--- src/rtl/fp_mul_pipe.sv ---
// fp_mul_pipe: three-stage pipelined floating-point multiplier with round-to-nearest-even and valid/ready flow control
// Ports: clk; rst (synchronous, active-high); in_valid/in_ready/in_a/in_b on the operand side;
//        out_valid/out_ready/out_p on the result side; out_flags {invalid, overflow, underflow, inexact}
//        exists only when FP_MUL_FLAGS_EN is defined.
module fp_mul_pipe #(
   parameter int EXP_W = 8,
   parameter int MAN_W = 23
) (
   input  logic                 clk,
   input  logic                 rst,
   input  logic                 in_valid,
   output logic                 in_ready,
   input  logic [EXP_W+MAN_W:0] in_a,
   input  logic [EXP_W+MAN_W:0] in_b,
   output logic                 out_valid,
   input  logic                 out_ready,
   output logic [EXP_W+MAN_W:0] out_p
`ifdef FP_MUL_FLAGS_EN
   ,
   output logic [3:0]           out_flags
`endif
);
   localparam int W = 1 + EXP_W + MAN_W;
   localparam int PW = 2 * MAN_W + 2;
   localparam int XW = EXP_W + 2;
   localparam logic [XW-1:0] BIAS = XW'(2 ** (EXP_W - 1) - 1);
   localparam logic [XW-1:0] XMAX = XW'(2 ** EXP_W - 1);
   localparam logic [EXP_W-1:0] EONE = '1;
   localparam logic [W-1:0] QNAN = {1'b0, EONE, 1'b1, {(MAN_W - 1){1'b0}}};
   logic adv;
   logic [EXP_W-1:0] ea, eb;
   logic [MAN_W-1:0] fa, fb, mn;
   logic nan_a, nan_b, inf_a, inf_b, zro_a, zro_b;
   logic sgn, is_nan, is_inv, is_inf, is_zro;
   logic v1, s1, sp1, v2, s2, sp2;
   logic [XW-1:0] x1, x2, xn;
   logic [MAN_W:0] ma1, mb1, mr;
   logic [W-1:0] spv, spv1, spv2, res;
   logic [PW-1:0] p2;
   logic hi, g, st, rnd, ovf, unf;
`ifdef FP_MUL_FLAGS_EN
   logic inv1, inv2;
`endif
   assign adv = !out_valid || out_ready;
   assign in_ready = adv;
   assign {ea, fa} = in_a[W-2:0];
   assign {eb, fb} = in_b[W-2:0];
   assign nan_a = ea == EONE && fa != '0;
   assign nan_b = eb == EONE && fb != '0;
   assign inf_a = ea == EONE && fa == '0;
   assign inf_b = eb == EONE && fb == '0;
   assign zro_a = ea == '0;
   assign zro_b = eb == '0;
   assign sgn = in_a[W-1] ^ in_b[W-1];
   assign is_nan = nan_a || nan_b;
   assign is_inv = !is_nan && ((inf_a && zro_b) || (zro_a && inf_b));
   assign is_inf = !is_nan && !is_inv && (inf_a || inf_b);
   assign is_zro = !is_nan && !inf_a && !inf_b && (zro_a || zro_b);
   assign spv = (is_nan || is_inv) ? QNAN : is_inf ? {sgn, EONE, {MAN_W{1'b0}}} : {sgn, {(W - 1){1'b0}}};
   // product in [1,4): the top bit selects which window holds the stored mantissa
   assign hi = p2[PW-1];
   assign mn = hi ? p2[PW-2 -: MAN_W] : p2[PW-3 -: MAN_W];
   assign g = hi ? p2[MAN_W] : p2[MAN_W-1];
   assign st = hi ? |p2[MAN_W-1:0] : |p2[MAN_W-2:0];
   assign rnd = g && (st || mn[0]);
   // a rounding carry leaves the low MAN_W bits at zero, so only the exponent needs bumping
   assign mr = {1'b0, mn} + (MAN_W + 1)'(rnd);
   assign xn = x2 + XW'(hi) + XW'(mr[MAN_W]);
   assign ovf = !xn[XW-1] && xn >= XMAX;
   assign unf = xn[XW-1] || xn == '0;
   assign res = sp2 ? spv2 : ovf ? {s2, EONE, {MAN_W{1'b0}}} : unf ? {s2, {(W - 1){1'b0}}} : {s2, xn[EXP_W-1:0], mr[MAN_W-1:0]};
   always_ff @(posedge clk) begin
      if (rst) begin
         v1 <= 1'b0;
         v2 <= 1'b0;
         out_valid <= 1'b0;
         out_p <= '0;
      end else if (adv) begin
         v1 <= in_valid;
         v2 <= v1;
         out_valid <= v2;
         if (v2) out_p <= res;
      end
   end
   always_ff @(posedge clk) begin
      if (adv) begin
         s1 <= sgn;
         x1 <= {2'b00, ea} + {2'b00, eb} - BIAS;
         ma1 <= {1'b1, fa};
         mb1 <= {1'b1, fb};
         sp1 <= is_nan || is_inv || is_inf || is_zro;
         spv1 <= spv;
         s2 <= s1;
         x2 <= x1;
         p2 <= PW'(ma1) * PW'(mb1);
         sp2 <= sp1;
         spv2 <= spv1;
      end
   end
`ifdef FP_MUL_FLAGS_EN
   always_ff @(posedge clk) begin
      if (adv) begin
         inv1 <= is_inv;
         inv2 <= inv1;
      end
   end
   always_ff @(posedge clk) begin
      if (rst) out_flags <= '0;
      else if (adv && v2) out_flags <= {inv2, !sp2 && ovf, !sp2 && unf, !sp2 && (ovf || unf || g || st)};
   end
`endif
endmodule
--- config.mk ---
export PLATFORM = asap7
export DESIGN_NAME = fp_mul_pipe
export DESIGN_NICKNAME = d
export VERILOG_FILES = /design/src/rtl/fp_mul_pipe.sv
export SDC_FILE = /design/constraint.sdc
export NUM_CORES = 2
export LEC_CHECK = 0
export BUFFER_PORTS_ARGS = -buffer_cell BUFx2_ASAP7_75t_R
export CAP_MARGIN = 20
export CORE_MARGIN = 1
export CORE_UTILIZATION = 55
export CORNER = TC
export CTS_CLUSTER_DIAMETER = 50
export DETAILED_ROUTE_END_ITERATION = 10
export PLACE_DENSITY = 0.84
export SYNTH_ARGS = -nofsm -noshare
export SYNTH_HDL_FRONTEND = slang
export SYNTH_SLANG_ARGS = --single-unit
--- constraint.sdc ---
# times in ps, capacitances in fF
create_clock -name clk -period 1200 [get_ports clk]
set_input_delay 180 -clock clk [delete_from_list [all_inputs] [get_ports clk]]
set_output_delay 180 -clock clk [all_outputs]
set_load 10 [all_outputs]
==> impl_metrics.json <==
{
  "worst_hold_path_type": "register to register",
  "setup.worst_path.start": "mb1[4]$_DFFE_PP_",
  "synth_seq_cells": 159,
  "htree_num_levels": 4,
  "yosys.cell_count.top_type": "INVx1",
  "setup.worst_path.end_class": "register",
  "m3WireLength_um": 3827,
  "finalNetCount": 3892,
  "die_w_um": 27.95,
  "antennaDiodeCount": 0,
  "clock_pin_slew_worst_setup_and_hold_paths_ps": 16,
  "post_synth_inst_count": 3351,
  "worst_path_most_repeated_cell": "FAx1",
  "post_cts.resized_instances": 0,
  "finalSetupTns_ps": 0,
  "final.period_utilization": 0.9059,
  "yosysWarnings": 1,
  "yosys_most_used_dff": "DFFHQNx1",
  "synthDominantCellAreaShare": 0.2623,
  "grt_first_pass_wirelength_um": 12370,
  "top_ports": 102,
  "critical_path.cell_chain": "NOR2x1 > FAx1 > FAx1 > FAx1 > INVx1 > FAx1 > INVx1 > FAx1 > INVx1 > FAx1 > INVx1 > FAx1 > XNOR2x1 > OR4x1 > AND4x1 > OA211x2 > OR5x1 > OA211x2 > AO21x2 > OA21x2 > XOR2x2 > AO21x1",
  "die_ht_um": 27.95,
  "max_clock_freq_mhz": 919.9,
  "fp.dieArea_um2": 781.3,
  "worst_r2r_startpoint": "mb1[4]$_DFFE_PP_",
  "critical-path-slowest-cell": "FAx1",
  "port_buffers": 101,
  "timing.critical_path.required_ps": 1269,
  "vias_per_cell": 6.997,
  "postCtsSetupRepairBufs": 0,
  "worstPathArrival_ps": 1156,
  "wirelength_um": 7617,
  "last_element_of_the_critical_path": "p2[41]$_DFFE_PP_",
  "timing.final.max_slew_violations": 0,
  "m4_wirelength_um": 1334,
  "synth.top_cells.by_area": "FAx1, NOR2x1, DFFHQNx1",
  "initial_core_util": 0.5571,
  "synthesis.area_per_instance_um2": 0.1105,
  "via_count_of_the_first_global_routing_pass": 24294,
  "yosysUniqueCellTypes": 49,
  "routed_wire_length_per_instance_um": 2.116,
  "critPathLaunchType": "register",
  "worst_skew_pair.late_latency_ps": 85,
  "routed-via-count": 25182,
  "cts.path.max_buffers": 2,
  "clock_sink_count": 159,
  "grt_max_degree": 89,
  "placementRows": 95,
  "timing.critical_path.fanout_max": 18,
  "worst-slew-pin-transition_ps": 229.5,
  "ys_async_sr_fraction": 0,
  "outcome": "completed",
  "drt_first_pass_iters": 4,
  "grtUsageTotal": 0.1213,
  "synth_sequential_area_ratio": 0.1252,
  "leading_area_contributor_after_synthesis": "FAx1",
  "timing.critical_path.slowest_cell_delay_ps": 133,
  "syn_to_final_growth_pct": 4.019,
  "cts.hold.buffers_added": 0,
  "tritoncts.num_buffers": 17,
  "max_cap_violations": 0,
  "post_synth_most_frequent_cells": "INVx1, NOR2x1, FAx1, BUFx2, DFFHQNx1",
  "layout.filler_cells": 3217,
  "report.final.hold_viol_count": 0,
  "initialDrtViolationCount": 759,
  "drc": 0,
  "fin_crit_ps": 1087,
  "fin_worst_skew_ps": 8.634,
  "final_layout_size_suffix_gt1_frac": 0.2600,
  "cts_tree": "built",
  "rsz0062_at_grt": "false",
  "syn-cell-area_um2": 370.4,
  "globalplace.congestion": 0.6239,
  "wl_m2_um": 2311,
  "crit_type": "register to register",
  "core_area_um2": 664.8,
  "postSynthNetCount": 3895,
  "root_buffer": "BUFx8",
  "ant_nets": 0,
  "worst-r2r-setup-slack_ps": 113,
  "worstRegToRegCells": 22,
  "dp_hpwl_um": 6433,
  "slew-limit-headroom": 0.2829,
  "overflow": 0,
  "report.final.setup_viol": 0,
  "crit-reg2reg-capture": "p2[41]$_DFFE_PP_"
}
==> state kept, by name (all words and copies together), names as in the netlist, 3 cells and up <==
register / flops
spv1: 3
x1: 10
x2: 10
p2: 48
spv2: 3
ma1: 23
out_p: 32
mb1: 23
==> cell families after synthesis <==
group,synth area share
buf+inv,0.1364
fa+ha+maj,0.2786
simple gates,0.2549
compound gates,0.09848
flops,0.1252
xor+xnor,0.1065
==> worst min path at each step <==
stage	start	endpoint	slack, ps	cells past startpoint
CTS	x1[9]$_DFFE_PP_	x2[9]$_DFFE_PP_	46	1
finish	x1[9]$_DFFE_PP_	x2[9]$_DFFE_PP_	45	1
detailed placement	p2[0]$_DFFE_PP_	p2[0]$_DFFE_PP_	51	1
global placement	p2[0]$_DFFE_PP_	p2[0]$_DFFE_PP_	50	1
floorplan	p2[0]$_DFFE_PP_	p2[0]$_DFFE_PP_	49	1
global route	x1[9]$_DFFE_PP_	x2[9]$_DFFE_PP_	48	1
==> metrics by stage <==
step / util / hold WS (ps) / cell area [µm²] / cells / setup WS [ps]
2_1_floorplan: - / 48.90 / 370.4 / 3351 / 146.4
3_3_place_gp: 0.5671 / 50.23 / 377.1 / 3567 / 138.4
3_5_place_dp: 0.5671 / 50.81 / 377.1 / 3567 / 116.4
4_1_cts: 0.5795 / 46.26 / 385.3 / 3599 / 121.1
5_1_grt: 0.5795 / 48.02 / 385.3 / 3599 / 66.17
6_report: 0.5795 / 45.45 / 385.3 / 3599 / 113.0
==> cell type report <==
cell class / count / area (µm²) / area share
multi-input combinational: 2166 / 273.5 / 0.7099
sequential: 159 / 46.36 / 0.1203
inverter: 841 / 36.86 / 0.09566
timing repair buffer: 163 / 13.37 / 0.03470
tap: 238 / 6.940 / 0.01801
clock buffer: 17 / 5.307 / 0.01377
clock inverter: 15 / 2.931 / 0.007606
==> placed cells by master (no fill, tap or decap), types with 3 or more instances in the layout <==
cell	synthesis	routed
BUFx3	2	52
AOI211x1	4	4
NOR3x1	4	4
OA21x2	75	75
AND3x1	12	12
OR3x1	66	66
XNOR2x2	131	131
INVx5	0	5
OA22x2	9	9
AO21x1	128	128
BUFx16f	0	16
AOI21x1	33	33
BUFx6f	2	10
XOR2x2	104	104
NOR2x1	560	560
OR4x1	27	27
OA211x2	21	21
OAI22x1	4	4
NAND2x1	80	80
INVx8	0	4
OR2x2	127	127
AO32x1	25	25
AO221x1	6	6
DFFHQNx1	159	159
BUFx2	180	101
OR5x1	12	12
AND5x1	4	4
MAJx2	46	46
XNOR2x1	10	10
OAI21x1	22	22
AO22x1	3	3
AND2x2	145	145
AND4x1	10	10
FAx1	476	476
INVx1	840	839
==> critical path: cells and delay by family, from the launching register on <==
family | cells | cell delay (ps)
adder cells (fa/ha/maj) | 7 | 475
AND/OR/NAND/NOR | 4 | 154
AO/OA/AOI/OAI | 5 | 152
flip-flops | 1 | 126
buffers and inverters | 4 | 81
XOR/XNOR | 2 | 80
==> layer usage <==
| layer | global-route usage | part of all wire | up-vias |
|---|---|---|---|
| M6 | 0 | 0.0011 | 5 |
| M3 | 0.2449 | 0.50 | 2123 |
| M4 | 0.04829 | 0.18 | 148 |
| M1 | - | - | 8801 |
| M5 | 0.01946 | 0.017 | 11 |
| M7 | 0 | 0.00013 | - |
| M2 | 0.2800 | 0.30 | 14094 |
Power is left out: the tool's default activity adds up to more than one toggle a clock period on the data nets, which glitch-free logic cannot reach.
